### src/rtl/mmio_uart_tx.sv
// mmio_uart_tx: memory-mapped 8N1 serial transmitter.
// Sits on the CPU data port beside RAM and uses the same synchronous-RAM-style
// target interface: word address, byte enables, write data, write strobe and
// one-cycle registered read data.
//
// Bus semantics: there is no valid/ready handshake. An access happens in
// every cycle where cs=1. When wren=1 as well, the write takes effect at that
// clock edge. A read of the addressed register is captured into q at the same
// edge and returns the value from before the edge. When cs=0, q is cleared.
//
// Register map (word index):
//   0 DATA     write byte lane 0 to push a byte; reads return 0
//   1 STATUS   {count[12:4], overflow[3], busy[2], empty[1], full[0]}
//              writing bit3=1 on lane 0 clears overflow
//   2 DIVISOR  clocks per bit [15:0]; lanes 0 and 1 are written independently
//   3 CTRL     bit0 tx_enable
module mmio_uart_tx #(
    parameter int          FIFO_DEPTH  = 16,
    parameter logic [15:0] DEFAULT_DIV = 16'd434
) (
    input  logic        clk,
    input  logic        reset_n,
    input  logic        cs,
    input  logic [1:0]  address,
    input  logic [3:0]  byteena,
    input  logic [31:0] data,
    input  logic        wren,
    output logic [31:0] q,
    output logic        txd,
    output logic        irq
);

    localparam int         PTR_W     = (FIFO_DEPTH > 1) ? $clog2(FIFO_DEPTH) : 1;
    localparam logic [8:0] DEPTH_CNT = 9'(FIFO_DEPTH);

    localparam logic [1:0] ADDR_DATA   = 2'd0;
    localparam logic [1:0] ADDR_STATUS = 2'd1;
    localparam logic [1:0] ADDR_DIV    = 2'd2;
    localparam logic [1:0] ADDR_CTRL   = 2'd3;

    localparam logic [1:0] ST_IDLE  = 2'd0;
    localparam logic [1:0] ST_START = 2'd1;
    localparam logic [1:0] ST_DATA  = 2'd2;
    localparam logic [1:0] ST_STOP  = 2'd3;

    // FIFO storage and bookkeeping
    logic [7:0]       fifo_mem [FIFO_DEPTH];
    logic [PTR_W-1:0] wr_ptr;
    logic [PTR_W-1:0] rd_ptr;
    logic [8:0]       count;
    logic [8:0]       count_next;
    logic [7:0]       head;

    // Software-visible control and status
    logic             overflow;
    logic [15:0]      divisor;
    logic             tx_enable;

    // Transmitter
    logic [1:0]       state;
    logic [1:0]       state_next;
    logic [15:0]      bit_cnt;
    logic [15:0]      div_latched;
    logic [2:0]       bit_idx;
    logic [7:0]       shift_reg;

    // Decoded bus strobes
    logic             wr_hit;
    logic             push_req;
    logic             ovf_clr;
    logic             div_wr_lo;
    logic             div_wr_hi;
    logic             ctrl_wr;

    // Derived conditions
    logic             fifo_full;
    logic             fifo_empty;
    logic             busy;
    logic             pop;
    logic             push_ok;
    logic             push_drop;
    logic             bit_done;
    logic [15:0]      eff_div;
    logic [31:0]      read_mux;

    assign wr_hit    = cs && wren;
    assign push_req  = wr_hit && (address == ADDR_DATA)   && byteena[0];
    assign ovf_clr   = wr_hit && (address == ADDR_STATUS) && byteena[0] && data[3];
    assign div_wr_lo = wr_hit && (address == ADDR_DIV)    && byteena[0];
    assign div_wr_hi = wr_hit && (address == ADDR_DIV)    && byteena[1];
    assign ctrl_wr   = wr_hit && (address == ADDR_CTRL)   && byteena[0];

    assign fifo_full  = (count == DEPTH_CNT);
    assign fifo_empty = (count == 9'd0);
    assign busy       = (state != ST_IDLE);

    // A frame start consumes the head entry, which frees a slot for a push
    // landing in the same cycle even when the FIFO is full.
    assign pop       = (state == ST_IDLE) && tx_enable && !fifo_empty;
    assign push_ok   = push_req && (!fifo_full || pop);
    assign push_drop = push_req && fifo_full && !pop;

    // Divisors 0 and 1 both mean one clock per bit.
    assign eff_div  = (divisor < 16'd2) ? 16'd1 : divisor;
    assign bit_done = (bit_cnt == 16'd0);
    assign head     = fifo_mem[rd_ptr];

    // Next FIFO occupancy; a simultaneous push and pop leaves it unchanged
    always_comb begin
        count_next = count;
        case ({push_ok, pop})
            2'b10:   count_next = count + 9'd1;
            2'b01:   count_next = count - 9'd1;
            default: count_next = count;
        endcase
    end

    // Next transmitter state: IDLE -> START -> DATA (8 bits) -> STOP -> IDLE
    always_comb begin
        state_next = state;
        case (state)
            ST_IDLE:  if (pop)                              state_next = ST_START;
            ST_START: if (bit_done)                         state_next = ST_DATA;
            ST_DATA:  if (bit_done && (bit_idx == 3'd7))    state_next = ST_STOP;
            ST_STOP:  if (bit_done)                         state_next = ST_IDLE;
            default:                                        state_next = ST_IDLE;
        endcase
    end

    // Read mux over the register map, using pre-edge register values
    always_comb begin
        read_mux = 32'd0;
        case (address)
            ADDR_DATA:   read_mux = 32'd0;
            ADDR_STATUS: read_mux = {19'd0, count, overflow, busy, fifo_empty, fifo_full};
            ADDR_DIV:    read_mux = {16'd0, divisor};
            ADDR_CTRL:   read_mux = {31'd0, tx_enable};
            default:     read_mux = 32'd0;
        endcase
    end

    // FIFO storage; contents need no reset because count gates every read
    always_ff @(posedge clk) begin
        if (push_ok) begin
            fifo_mem[wr_ptr] <= data[7:0];
        end
    end

    // FIFO pointers and occupancy; pointers wrap naturally at FIFO_DEPTH
    always_ff @(posedge clk or negedge reset_n) begin
        if (!reset_n) begin
            wr_ptr <= '0;
            rd_ptr <= '0;
            count  <= 9'd0;
        end else begin
            if (push_ok) wr_ptr <= wr_ptr + 1'b1;
            if (pop)     rd_ptr <= rd_ptr + 1'b1;
            count <= count_next;
        end
    end

    // Control registers: sticky overflow (set beats clear), divisor lanes, enable
    always_ff @(posedge clk or negedge reset_n) begin
        if (!reset_n) begin
            overflow  <= 1'b0;
            divisor   <= DEFAULT_DIV;
            tx_enable <= 1'b1;
        end else begin
            if (push_drop)    overflow <= 1'b1;
            else if (ovf_clr) overflow <= 1'b0;
            if (div_wr_lo) divisor[7:0]  <= data[7:0];
            if (div_wr_hi) divisor[15:8] <= data[15:8];
            if (ctrl_wr)   tx_enable     <= data[0];
        end
    end

    // Transmitter state register
    always_ff @(posedge clk or negedge reset_n) begin
        if (!reset_n) begin
            state <= ST_IDLE;
        end else begin
            state <= state_next;
        end
    end

    // Bit timing and serial data; txd is registered so it changes with state
    always_ff @(posedge clk or negedge reset_n) begin
        if (!reset_n) begin
            bit_cnt     <= 16'd0;
            div_latched <= 16'd1;
            bit_idx     <= 3'd0;
            shift_reg   <= 8'd0;
            txd         <= 1'b1;
        end else begin
            case (state)
                ST_IDLE: begin
                    txd <= 1'b1;
                    if (pop) begin
                        // Divisor is sampled once per frame so mid-frame
                        // writes only affect the next frame.
                        shift_reg   <= head;
                        div_latched <= eff_div;
                        bit_cnt     <= eff_div - 16'd1;
                        txd         <= 1'b0;
                    end
                end
                ST_START: begin
                    if (bit_done) begin
                        bit_cnt <= div_latched - 16'd1;
                        bit_idx <= 3'd0;
                        txd     <= shift_reg[0];
                    end else begin
                        bit_cnt <= bit_cnt - 16'd1;
                    end
                end
                ST_DATA: begin
                    if (bit_done) begin
                        bit_cnt <= div_latched - 16'd1;
                        if (bit_idx == 3'd7) begin
                            txd <= 1'b1;
                        end else begin
                            bit_idx   <= bit_idx + 3'd1;
                            shift_reg <= {1'b0, shift_reg[7:1]};
                            txd       <= shift_reg[1];
                        end
                    end else begin
                        bit_cnt <= bit_cnt - 16'd1;
                    end
                end
                ST_STOP: begin
                    txd <= 1'b1;
                    if (!bit_done) begin
                        bit_cnt <= bit_cnt - 16'd1;
                    end
                end
                default: begin
                    txd <= 1'b1;
                end
            endcase
        end
    end

    // Interrupt: FIFO empty and transmitter idle, computed from next-state values
    always_ff @(posedge clk or negedge reset_n) begin
        if (!reset_n) begin
            irq <= 1'b1;
        end else begin
            irq <= (count_next == 9'd0) && (state_next == ST_IDLE);
        end
    end

    // Registered read data; zero when the block is not selected
    always_ff @(posedge clk or negedge reset_n) begin
        if (!reset_n) begin
            q <= 32'd0;
        end else begin
            q <= cs ? read_mux : 32'd0;
        end
    end

endmodule
### config.mk
export PLATFORM = asap7
export DESIGN_NAME = mmio_uart_tx
export DESIGN_NICKNAME = d
export VERILOG_FILES = /design/src/rtl/mmio_uart_tx.sv
export SDC_FILE = /design/constraint.sdc
export NUM_CORES = 1
export LEC_CHECK = 0
export ABC_CLOCK_PERIOD_IN_PS = 300
export BUFFER_PORTS_ARGS = -buffer_cell BUFx4_ASAP7_75t_R
export CELL_PAD_IN_SITES_DETAIL_PLACEMENT = 1
export CELL_PAD_IN_SITES_GLOBAL_PLACEMENT = 1
export CORE_ASPECT_RATIO = 0.5
export CORE_MARGIN = 0.75
export CORE_UTILIZATION = 40
export CORNER = BC
export CTS_CLUSTER_DIAMETER = 8
export DETAILED_ROUTE_END_ITERATION = 12
export HOLD_SLACK_MARGIN = 12.0
export PLACE_DENSITY_LB_ADDON = 0.1
export SKIP_LAST_GASP = 1
export SLEW_MARGIN = 40
export SYNTH_ARGS = -nofsm -noshare
export SYNTH_HDL_FRONTEND = slang
export SYNTH_SLANG_ARGS = --single-unit
export TNS_END_PERCENT = 100
### constraint.sdc
# times in ps, capacitances in fF
create_clock -name clk -period 300 [get_ports clk]
set_input_delay 30 -clock clk [delete_from_list [all_inputs] [get_ports clk]]
set_output_delay 30 -clock clk [all_outputs]
set_load 5 [all_outputs]
Yosys cells after proc, flatten, opt, wreduce, memory -nomap -nowiden:

Memories as Yosys holds them, arrays and structs flattened.
Index checks and enable logic that the tools add are counted.

* flip-flop bits (word level): 114
* bits in writable memories: 128
* input bits: 42
* output and inout bits: 34
* word-level logic and storage cells: 108
* memories: 1

* add/subtract/negate cells: 8
* $lt $le $gt $ge: 1
* equal/unequal tests: 15
* mux-type cells: 30
* reductions and logical operators: 38

Memory list
* fifo_mem: words 16, width 8, read ports 1, clocked after Yosys merged registers in 0, write ports 1, RTL line 47 `logic [7:0] fifo_mem [FIFO_DEPTH];`

Operator list (count)
* case mux 32 bit (4 select lines): 1
* two-way mux 16 bit: 4
* case mux 16 bit (3 select lines): 1
* subtractor 16 x 1 -> 16 bit (second input constant): 3
* two-way mux 32 bit: 1
* two-way mux 8 bit: 3
* logical AND 1 bit: 18
* zero test 9 bit: 2
* case mux 9 bit (2 select lines): 1
* zero test 16 bit: 1
* less-than comparator 16 x 2 -> 1 bit (second input constant): 1
* case mux 8 bit (2 select lines): 1
* == test 2 bit (second input constant): 5
* inequality test 2 bit (second input constant): 5
* adder 9 x 1 -> 9 bit (second input constant): 1
* == test 9 x 5 -> 1 bit (second input constant): 1
* two-way mux 3 bit: 3
* subtractor 9 x 1 -> 9 bit (second input constant): 1
* adder 4 x 1 -> 4 bit (second input constant): 2
* two-way mux 1 bit: 8
* two-way mux 2 bit: 4
* case mux 2 bit (4 select lines): 1
* AND reduction 4 bit: 2
* nonzero test 2 bit: 4
* other kinds (10): 18

Depth between registers and ports, before layout:

Gate-level depths: netlist (run 1).

* word-level depth: 9
* depth in mapped cells: 11
* depth with buffers taken out: 10

Worst setup path before layout (run 1):

No wires, ideal clock.

* path type: flip-flop to flip-flop
* start point: register count[2]
* end point: register irq
* setup time: 14.9 ps
* data arrival time: 293.2 ps
* required time: 285.1 ps
* setup slack: -8.1 ps
* stages on the path, launching flop included: 12
* path buffers: 1
* path through: DFFASRHQNx1 BUFx2 AND4x2 NAND3x1 NAND2x2 INVx3 FAx1 OR3x1 OR3x1 OA21x2 AND5x1 AND4x1

* cells in the longest elaborated chain, start to end: 9

RTL lines
* start: declaration: RTL line 50 `logic [8:0] count;`
* start signal: assignment: RTL line 158 `count <= count_next;`
* parallel branches: the longest is 8 deep, another holds subtractor 9 x 1 -> 9 bit
* logical AND 1 bit *: RTL line 248 `irq <= (count_next == 9'd0) && (state_next == ST_IDLE);`
* end signal: assignment: RTL line 248
* end: declaration: RTL line 30 `output logic irq`

Mark *: on every way between the ends.
A chain may end at the register's enable or synchronous reset.

Final worst setup path (run 1):

* start point: register count[3]
* end point: register irq

Same word-level chain as after synthesis.

==> results of run 1 <==
[per-layer routing]
layer	part of all wire [%]	up-vias
M7	0	-
M6	0	0
M5	1.7	0
M4	5.0	62
M3	48	429
M2	45	6964
M1	-	4655
[placed cells by master (no fill, tap or decap), types with 2 or more instances in the layout]
master       count
AO21x1         177
NOR2x1         165
DFFHQNx1       128
INVx1          126
DFFASRHQNx1     98
TIEHIx1         98
NAND2x1         92
OA211x2         68
AND3x1          67
BUFx2           62
BUFx3           54
OR3x1           44
BUFx4           41
AOI21x1         36
OA21x2          36
XNOR2x2         34
AND2x2          31
AND4x1          20
TIELOx1         16
OAI22x1         14
BUFx16f         12
OR2x2           10
AO32x1          10
OAI21x1          8
AND5x1           8
AO221x1          5
AO22x1           4
AND4x2           4
OR4x1            4
BUFx8            4
BUFx6f           4
AOI211x1         3
INVx5            3
XNOR2x1          2
NAND3x1          2
XOR2x2           2
[worst register-to-register path: stages (launching register included)]
cell and delay (ps):
DFFASRHQNx1 43, AND4x2 40, NAND3x2 15, NAND2x2 16, INVx3 14, FAx1 36, BUFx3 23, NAND2x1 8
OR4x1 27, AND2x2 15, XNOR2x2 21, AND4x1 20
[how the worst max path moves through the flow]
stage / depth (start not counted) / slack (ps) / end
after floorplan: 11 / 2 / irq$_DFF_PN1_
after global placement: 11 / 8 / irq$_DFF_PN1_
after detailed placement: 11 / 6 / irq$_DFF_PN1_
after CTS: 10 / 7 / irq$_DFF_PN1_
after global routing: 11 / -0.4 / irq$_DFF_PN1_
final: 11 / 6 / irq$_DFF_PN1_
[cells in the mapped netlist, types with 10 or more instances]
cell / n
AOI21x1: 36
NOR2x1: 165
BUFx3: 10
BUFx2: 102
OR3x1: 44
AO21x1: 177
INVx1: 126
NAND2x1: 92
AND4x1: 20
AO32x1: 10
DFFHQNx1: 128
OR2x2: 10
XNOR2x2: 34
DFFASRHQNx1: 98
OA211x2: 68
OAI22x1: 14
OA21x2: 36
AND2x2: 31
AND3x1: 67
[power groups by stage]
stage	clock, mW	combinational, mW	sequential [mW]
after global routing	0.964	1.94	1.97
after CTS	0.929	1.85	1.95
after floorplan	0	1.58	1.95
final	0.915	1.85	1.95
after detailed placement	0	1.82	1.99
after global placement	0	1.80	1.98
[layout make-up]
cell class                 count  area (um2)
clock buffer                  19       4.928
clock inverter                 6       1.094
fill                        2755       235.2
inverter                     127       5.584
multi-input combinational    856       84.96
sequential                   226       74.47
tap                          136       3.966
tie                          114       4.986
timing repair buffer         159       13.87
[kinds of logic (layout without fill, tap and decap cells)]
family / Yosys count / after routing / share of synthesized area (%)
xor+xnor: 38 / 38 / 3.529
simple gates: 452 / 452 / 23.44
fa+ha+maj: 2 / 2 / 0.1932
other cells: 2 / 114 / 0.05041
compound gates: 364 / 364 / 21.72
flops: 226 / 226 / 42.91
buf+inv: 241 / 311 / 8.158
[repair_timing]
action	in CTS	in global routing
setup buffers	0	1
hold buffers	60	0
endpoints found under the setup margin	0	1
endpoints found under the hold margin	201	0
==> flow_summary.ini, run 1 <==
[routing]
dr_wl_m4_um = 199
m3_length_um = 1894
drt-vias-per-instance = 7.371
vias = 12110
wl_um = 3957
wl_per_cell_um = 2.408
drtPass1Iterations = 4
drtAntennaViolNets = 0
drc_errors = 0
wl_m2_um = 1795
drt_iter0_drc = 314

[layout]
area_delta_synth_final_pct = 11.70
largest-register = fifo_mem
largest_reg_flops = 128
antenna_cells = 0
drive_gt1_share_pct = 24.95
final_util_pct = 45.18
design_area_um2 = 193.9
fin_nets = 1542
fin_cells = 1643

[synth]
syn_inst = 1325
synth.avg_cell_area_um2 = 0.1310
synth_area_um2 = 173.5
ys_types = 43
synth_warnings = 1
synth_ff_type = DFFHQNx1
synth_seq_area_share_pct = 42.91
ys_ff_latch = 226
synth-async-reset-ratio_pct = 43.36
synth_top_area_share_pct = 21.51
synth.area.top_cells = DFFHQNx1 22%, DFFASRHQNx1 21%, AO21x1 8.9%, NOR2x1 8.3%, NAND2x1 4.6%
synth.largest_area_cell = DFFHQNx1

[flow_run]
maxCapViolations = 0

[clocking]
cts-root-buf = BUFx8
path_clk_slew_ps = 12
cts_resized = 0
cts_buffers = 15
insertion_delay_ps = 65
cts_tree = built
clkSinkCount = 226
clockBufferDepth = 3
cts_max_level = 1

[floorplan]
die_area_um2 = 502.4
num_rows = 54
die_w_um = 30.96
core-area_um2 = 429.1
io_pins = 76
fp.dieH_um = 16.23
start_util_pct = 40.45

[setup_path]
crit_path_end_kind = flip-flop
crit_type = reg2reg
r2r_cells = 11
cp-startpoint = count[3]$_DFF_PN0_
crit_chain = AND4x2, NAND3x2, NAND2x2, INVx3, FAx1, BUFx3, NAND2x1, OR4x1, AND2x2, XNOR2x2, AND4x1
r2r_start = count[3]$_DFF_PN0_
cp_max_fo = 9
cp_data_arrival_time_ps = 342
r2r_end = irq$_DFF_PN1_
worst_path_dominant_cell_family = simple AND/OR/NAND/NOR gates
crit_required_ps = 349
reg2reg_slack_ps = 6
critPathSlowestCell = DFFASRHQNx1
startpoint_type = flip-flop
path_buf_inv = 2
max_stage_delay_ps = 43

[grt]
grt.total_usage_pct = 9.430
grt_pass1_wl_um = 6085
busiest_layer = M2
gr-usage-m4_pct = 1.359
overflow = 0
gr-usage-m3_pct = 19.17
grt_max_degree = 44
grt_pass1_vias = 11230
use_m2_pct = 24.11

[placed_design]
place_area_um2 = 183.4
dp_cells = 1557
io_buffers = 41
hpwl_um = 2657
place_ws_ps = 6.411
gp_congestion = 0.5587

[power]
swShare_pct = 34.23
clockPowerShare_pct = 19.4
fin_total_pwr_mw = 4.721
p_int_mw = 3.105
p_leak_nw = 113.6
p_switching_mw = 1.616
power.density_mw_per_mm2 = 24350
pwr-share-seq_pct = 41.3
comb_power_share_pct = 39.3
peakVddDrop_v = 0.005941

[timing]
tightest_slew_ps = 153.7
worst_slack_ps = 6.303
timing.fmax_mhz = 3405
final_hold_viol_count = 0
setup_viol = 0
drv_slew = 0
timing.hold.ws_ps = 15.60
fin_tns_setup_ps = 0
finalCriticalPeriod_ps = 293.7
relSlewSlack_pct = 51.98
fin_skew_ps = 6.909
layout_worst_path_cycle_share_pct = 97.90

[run_status]
outcome = finished, final reports clean

[min_path]
min_path_type = in2async
Power figures use the tool's default switching activity.
==> run 2: changes to the inputs <==
--- a/config.mk
+++ b/config.mk
@@ -6,15 +6,14 @@
 export NUM_CORES = 1
 export LEC_CHECK = 0
 export ABC_CLOCK_PERIOD_IN_PS = 300
-export BUFFER_PORTS_ARGS = -buffer_cell BUFx4_ASAP7_75t_R
 export CELL_PAD_IN_SITES_DETAIL_PLACEMENT = 1
 export CELL_PAD_IN_SITES_GLOBAL_PLACEMENT = 1
 export CORE_ASPECT_RATIO = 0.5
-export CORE_MARGIN = 0.75
 export CORE_UTILIZATION = 40
 export CORNER = BC
 export CTS_CLUSTER_DIAMETER = 8
 export DETAILED_ROUTE_END_ITERATION = 12
+export DONT_BUFFER_PORTS = 1
 export HOLD_SLACK_MARGIN = 12.0
 export PLACE_DENSITY_LB_ADDON = 0.1
 export SKIP_LAST_GASP = 1
==> flow_summary.ini, run 2 (synthesis gave the netlist of run 1 again) <==
[timing]
fin_tns_setup_ps = 0
worst_slack_ps = 8.639
final_hold_viol_count = 0
fin_skew_ps = 7.190
finalCriticalPeriod_ps = 291.4
timing.fmax_mhz = 3432
layout_worst_path_cycle_share_pct = 97.12
rsz0062_at_grt = false
relSlewSlack_pct = 53.63
tightest_slew_ps = 148.4
setup_viol = 0
drv_slew = 0

[floorplan]
fp.dieH_um = 16.73
start_util_pct = 40.45
die_area_um2 = 526.2
die_w_um = 31.46
core-area_um2 = 429.1
io_pins = 76
num_rows = 54

[setup_path]
crit_type = reg2reg
crit_path_end_kind = flip-flop
cp-startpoint = state[1]$_DFF_PN0_
crit_required_ps = 350
r2r_start = state[1]$_DFF_PN0_
startpoint_type = flip-flop
cp_data_arrival_time_ps = 341
cp_max_fo = 9

[layout]
drive_gt1_share_pct = 23.74
antenna_cells = 0
fin_nets = 1519
largest_reg_flops = 128
fin_cells = 1619
multiInputGateArea_um2 = 84.96
final_util_pct = 44.66
layout_commonest_cell = AO21x1
area_delta_synth_final_pct = 10.43
final_cell_mix = 177 x AO21x1, 165 x NOR2x1, 128 x DFFHQNx1, 126 x INVx1
seqCellArea_um2 = 74.47
final.fill_count = 2725
design_area_um2 = 191.6
largest-register = fifo_mem

[placed_design]
place_area_um2 = 178.9
gp_congestion = 0.5862
dp_cells = 1513
place_ws_ps = 5.620
hpwl_um = 2630
io_buffers = 0

[power]
power.density_mw_per_mm2 = 24650
peakVddDrop_v = 0.006247
p_leak_nw = 111.8

[routing]
wl_per_cell_um = 2.387
drc_errors = 0
drt-vias-per-instance = 7.390
drt_iter0_drc = 229
drtAntennaViolNets = 0
drtPass1Iterations = 4
vias = 11965
wl_um = 3864

[min_path]
min_from = data[5]
min_path_type = in2reg

[grt]
overflow = 0
use_m2_pct = 22.31
grt_max_degree = 93
grt_pass1_wl_um = 6024
gr-usage-m3_pct = 17.65
busiest_layer = M2
grt_pass1_vias = 11166
gr-usage-m4_pct = 1.703
grt.total_usage_pct = 8.771

[clocking]
cts_max_level = 1
cts-root-buf = BUFx8
path_clk_slew_ps = 15
cts_tree = built
clockBufferDepth = 3
insertion_delay_ps = 65
cts_buffers = 15
clkSinkCount = 226

[flow_run]
maxCapViolations = 0

[run_status]
outcome = finished, final reports clean
## run 2: cell types whose count changed in the layout (fill, tap and decap cells not counted), moves of 2 or more
cell | previous run | this run
CKINVDCx5p33 | 1 | 3
BUFx2 | 62 | 77
BUFx4 | 41 | 0
INVx5 | 3 | 1
## run 2: per-layer routing
layer  vias up  routed length [um]
M5           0                  59
M4          66                 220
M1        4608                   -
M3         397                1837
M7           -                   0
M2        6894                1746
M6           0                   0
## run 2: stage by stage
step	hold slack [ps]	total power, mW
CTS	12.03	4.739
detailed placement	16.70	3.750
finish	13.22	4.723
floorplan	4.208	3.528
global route	12.41	4.880
global placement	19.97	3.728
## run 2: repair_timing
action	4_1_cts	5_1_grt
hold endpoints to repair	261	1
endpoints found under the setup margin	0	1
setup buffers	0	3
hold buffers	78	1
## run 2: power breakdown
group | switching [mW] | internal [mW] | leakage [nW]
combinational | 0.859 | 0.981 | 78.2
sequential | 0.311 | 1.64 | 28.0
clock | 0.445 | 0.489 | 5.54
total | 1.62 | 3.11 | 112
## run 2: worst max-delay path, cell delays in order, from the launching register on
cell and delay (ps):
DFFASRHQNx1 45, AND2x4 19, OA211x2 32, NAND2x2 15
INVx4 12, FAx1 40, OR3x1 22, OR3x1 19
OA21x2 18, AND5x1 31, AND4x1 23
## run 2: cell type report
cell class / count / share of cell area, %
multi-input cells: 856 / 44.33
tie cells: 114 / 2.602
inverters: 127 / 2.921
repair buffers: 136 / 5.805
well taps: 136 / 2.069
clock buffers: 18 / 2.632
clock inverters: 6 / 0.7760
flip-flops and latches: 226 / 38.86
## run 2: worst paths after layout
kind | end | slack, ps | cells after the start
max | irq$_DFF_PN1_ | 9 | 10
min | fifo_mem[4][5]$_DFFE_PP_ | 13 | 3
max reg2reg | irq$_DFF_PN1_ | 9 | 10
min reg2reg | q[3]$_DFF_PN0_ | 38 | 1
max in group asynchronous | div_latched[0]$_DFFE_PN1P_ | 199 | 5
min in group asynchronous | divisor[11]$_DFFE_PN0P_ | 24 | 5
==> run 3: changes to the inputs <==
--- a/config.mk
+++ b/config.mk
@@ -5,6 +5,7 @@
 export SDC_FILE = /design/constraint.sdc
 export NUM_CORES = 1
 export LEC_CHECK = 0
+export ABC_AREA = 1
 export ABC_CLOCK_PERIOD_IN_PS = 300
 export CELL_PAD_IN_SITES_DETAIL_PLACEMENT = 1
 export CELL_PAD_IN_SITES_GLOBAL_PLACEMENT = 1
@@ -14,6 +15,7 @@
 export CTS_CLUSTER_DIAMETER = 8
 export DETAILED_ROUTE_END_ITERATION = 12
 export DONT_BUFFER_PORTS = 1
+export GPL_TIMING_DRIVEN = 1
 export HOLD_SLACK_MARGIN = 12.0
 export PLACE_DENSITY_LB_ADDON = 0.1
 export SKIP_LAST_GASP = 1
==> flow_summary.ini, run 3 <==
[grt]
grt_max_degree = 91
grt.total_usage_pct = 9.849
use_m2_pct = 23.32
gr-usage-m4_pct = 1.436
gr-usage-m3_pct = 21.52
grt_pass1_vias = 12207
grt_pass1_wl_um = 6728
busiest_layer = M2
overflow = 0

[clocking]
insertion_delay_ps = 65
clockBufferDepth = 3
cts_tree = built
clkSinkCount = 226
cts-root-buf = BUFx8
path_clk_slew_ps = 15
cts_max_level = 1
cts_buffers = 15

[synth]
synth.avg_cell_area_um2 = 0.1283
yosysMostFrequentCell = INVx1
synth_comb_area_leader = compound AO/OA/AOI/OAI gates
synth_area_um2 = 179.4
ys_types = 39
synth-async-reset-ratio_pct = 43.36
synth_adder_area_share_pct = 0.1138
yosys-top-cells-count = 201 x INVx1, 198 x AO21x1, 177 x NOR2x1
synth_seq_area_share_pct = 41.52
synth_compound_area_share_pct = 25.94
synth.largest_area_cell = DFFHQNx1
yosys.area_share.simple_pct = 20.97
yosys.area_share.xor_xnor_pct = 3.040
synth_warnings = 1
synth.area.top_cells = DFFHQNx1 21%, DFFASRHQNx1 21%, AO21x1 9.7%, NOR2x1 8.6%, OA21x2 5.2%
ys_ff_latch = 226
syn_inst = 1398
synth_ff_type = DFFHQNx1
synth_top_area_share_pct = 20.81

[setup_path]
critPathSlowestCell = DFFASRHQNx1
cp_data_arrival_time_ps = 333
crit_chain = AND3x2, NAND2x1, NOR3x1, NAND3x1, NOR3x1, NAND2x1, NAND2x1, NAND2x2, NOR2x1, BUFx3, AND2x2, AOI21x1
crit_required_ps = 347
startpoint_type = flip-flop
cpMostUsedCell = NAND2x1
r2r_cells = 12
crit_type = reg2reg
cp_max_fo = 11
max_stage_delay_ps = 50
crit_path_end_kind = flip-flop

[layout]
final_cell_mix = 201 x INVx1, 198 x AO21x1, 177 x NOR2x1, 128 x DFFHQNx1, 102 x NAND2x1
final.fill_count = 2927
fin_nets = 1652
drive_gt1_share_pct = 23.44
design_area_um2 = 201.8
area_delta_synth_final_pct = 12.50
layout_commonest_cell = INVx1
largest_reg_flops = 128
antenna_cells = 0
largest-register = fifo_mem
final_util_pct = 45.43

[power]
peakVddDrop_v = 0.006690
p_leak_nw = 115.2
power.density_mw_per_mm2 = 24640

[routing]
wl_per_cell_um = 2.499
vias = 12642
drc_errors = 0
drt-vias-per-instance = 7.203
drtAntennaViolNets = 0
drt_iter0_drc = 257
drtPass1Iterations = 4
wl_um = 4385

[placed_design]
hpwl_um = 3023
io_buffers = 0
place_area_um2 = 187.0
gp_congestion = 0.5595

[floorplan]
start_util_pct = 40.38
core-area_um2 = 444.3
num_rows = 55
fp.dieH_um = 16.97
io_pins = 76
die_area_um2 = 542.3
die_w_um = 31.95

[timing]
fin_skew_ps = 6.882
drv_slew = 0
setup_viol = 0
rsz0062_at_grt = false
final_hold_viol_count = 0
finalCriticalPeriod_ps = 286.5
relSlewSlack_pct = 51.13
tightest_slew_ps = 156.4
layout_worst_path_cycle_share_pct = 95.49
timing.fmax_mhz = 3491

[flow_run]
maxCapViolations = 0

[min_path]
whs_path_depth = 3
min_path_type = in2reg

[run_status]
outcome = finished, final reports clean
-- run 3: cell count changes after synthesis, moves of 21 or more --
cell / change
AO21x1: +21
BUFx2: -29
XOR2x2: +28
OA21x2: +55
OA211x2: -60
AND3x1: -27
OAI21x1: +40
XNOR2x2: -30
INVx1: +75
OR3x1: -44
-- run 3: worst paths after layout --
check                                        from                    endpoint  slack [ps]
max                        bit_cnt[2]$_DFFE_PN0P_     bit_cnt[14]$_DFFE_PN0P_          14
min                                       data[1]   fifo_mem[10][1]$_DFFE_PP_          15
max reg2reg                bit_cnt[2]$_DFFE_PN0P_     bit_cnt[14]$_DFFE_PN0P_          14
min reg2reg                       txd$_DFFE_PN1P_             txd$_DFFE_PN1P_          39
max in group asynchronous                 reset_n  div_latched[0]$_DFFE_PN1P_         218
min in group asynchronous                 reset_n     bit_cnt[11]$_DFFE_PN0P_          24
-- run 3: through the flow --
| stage | worst slack, ps | power [mW] | hold WS (ps) | setup TNS [ps] | std cells |
|---|---|---|---|---|---|
| global placement | 14.87 | 3.932 | 21.18 | 0 | 1622 |
| CTS | 10.16 | 4.975 | 13.03 | 0 | 1749 |
| global route | 0.1980 | 5.146 | 12.14 | 0 | 1755 |
| floorplan | -7.369 | 3.654 | 4.208 | -7.369 | 1510 |
| finish | 13.53 | 4.971 | 15.25 | 0 | 1755 |
| detailed placement | 11.37 | 3.955 | 21.18 | 0 | 1622 |
-- run 3: routing by layer --
metal / vias up / share of wire (%) / wire length, um
M4: 68 / 5.3 / 231
M3: 450 / 50 / 2209
M2: 7281 / 43 / 1868
M6: 0 / 0 / 0
M7: - / 0 / 0
M5: 0 / 1.7 / 76
M1: 4843 / - / -
-- run 3: area by class of cell --
type	count	area (um2)	area share [%]
sequential	226	74.47	36.90
timing repair buffer	162	12.95	6.416
tie	114	4.986	2.471
clock buffer	18	5.118	2.536
clock inverter	7	1.473	0.7297
tap	138	4.024	1.994
inverter	204	8.981	4.451
multi-input combinational	886	89.80	44.50
-- run 3: cell families (layout without fill, tap and decap cells) --
| group | Yosys count | after routing |
|---|---|---|
| AOI/OAI and AO/OA | 447 | 447 |
| xor gates and xnor gates | 34 | 34 |
| adders and majority gates | 1 | 1 |
| buffers and inverters | 284 | 391 |
| DFF | 226 | 226 |
| other | 2 | 114 |
| and+or+nand+nor | 404 | 404 |
-- run 3: worst max-delay path, delay by kind of cell, from the launching register on --
kind	cells	cell delay [ps]
simple gates	10	180
flops	1	50
buf+inv	1	25
compound gates	1	8
-- run 3: timing repair --
action / CTS / global route
endpoints found under the hold margin: 202 / 0
endpoints found under the setup margin: 0 / 1
setup buffers: 0 / 6
hold buffers: 102 / 0
-- run 3: power by group --
group          switching, mW  internal [mW]
registers              0.208           1.42
logic                   1.26           1.12
clock network          0.459          0.505
total                   1.93           3.05
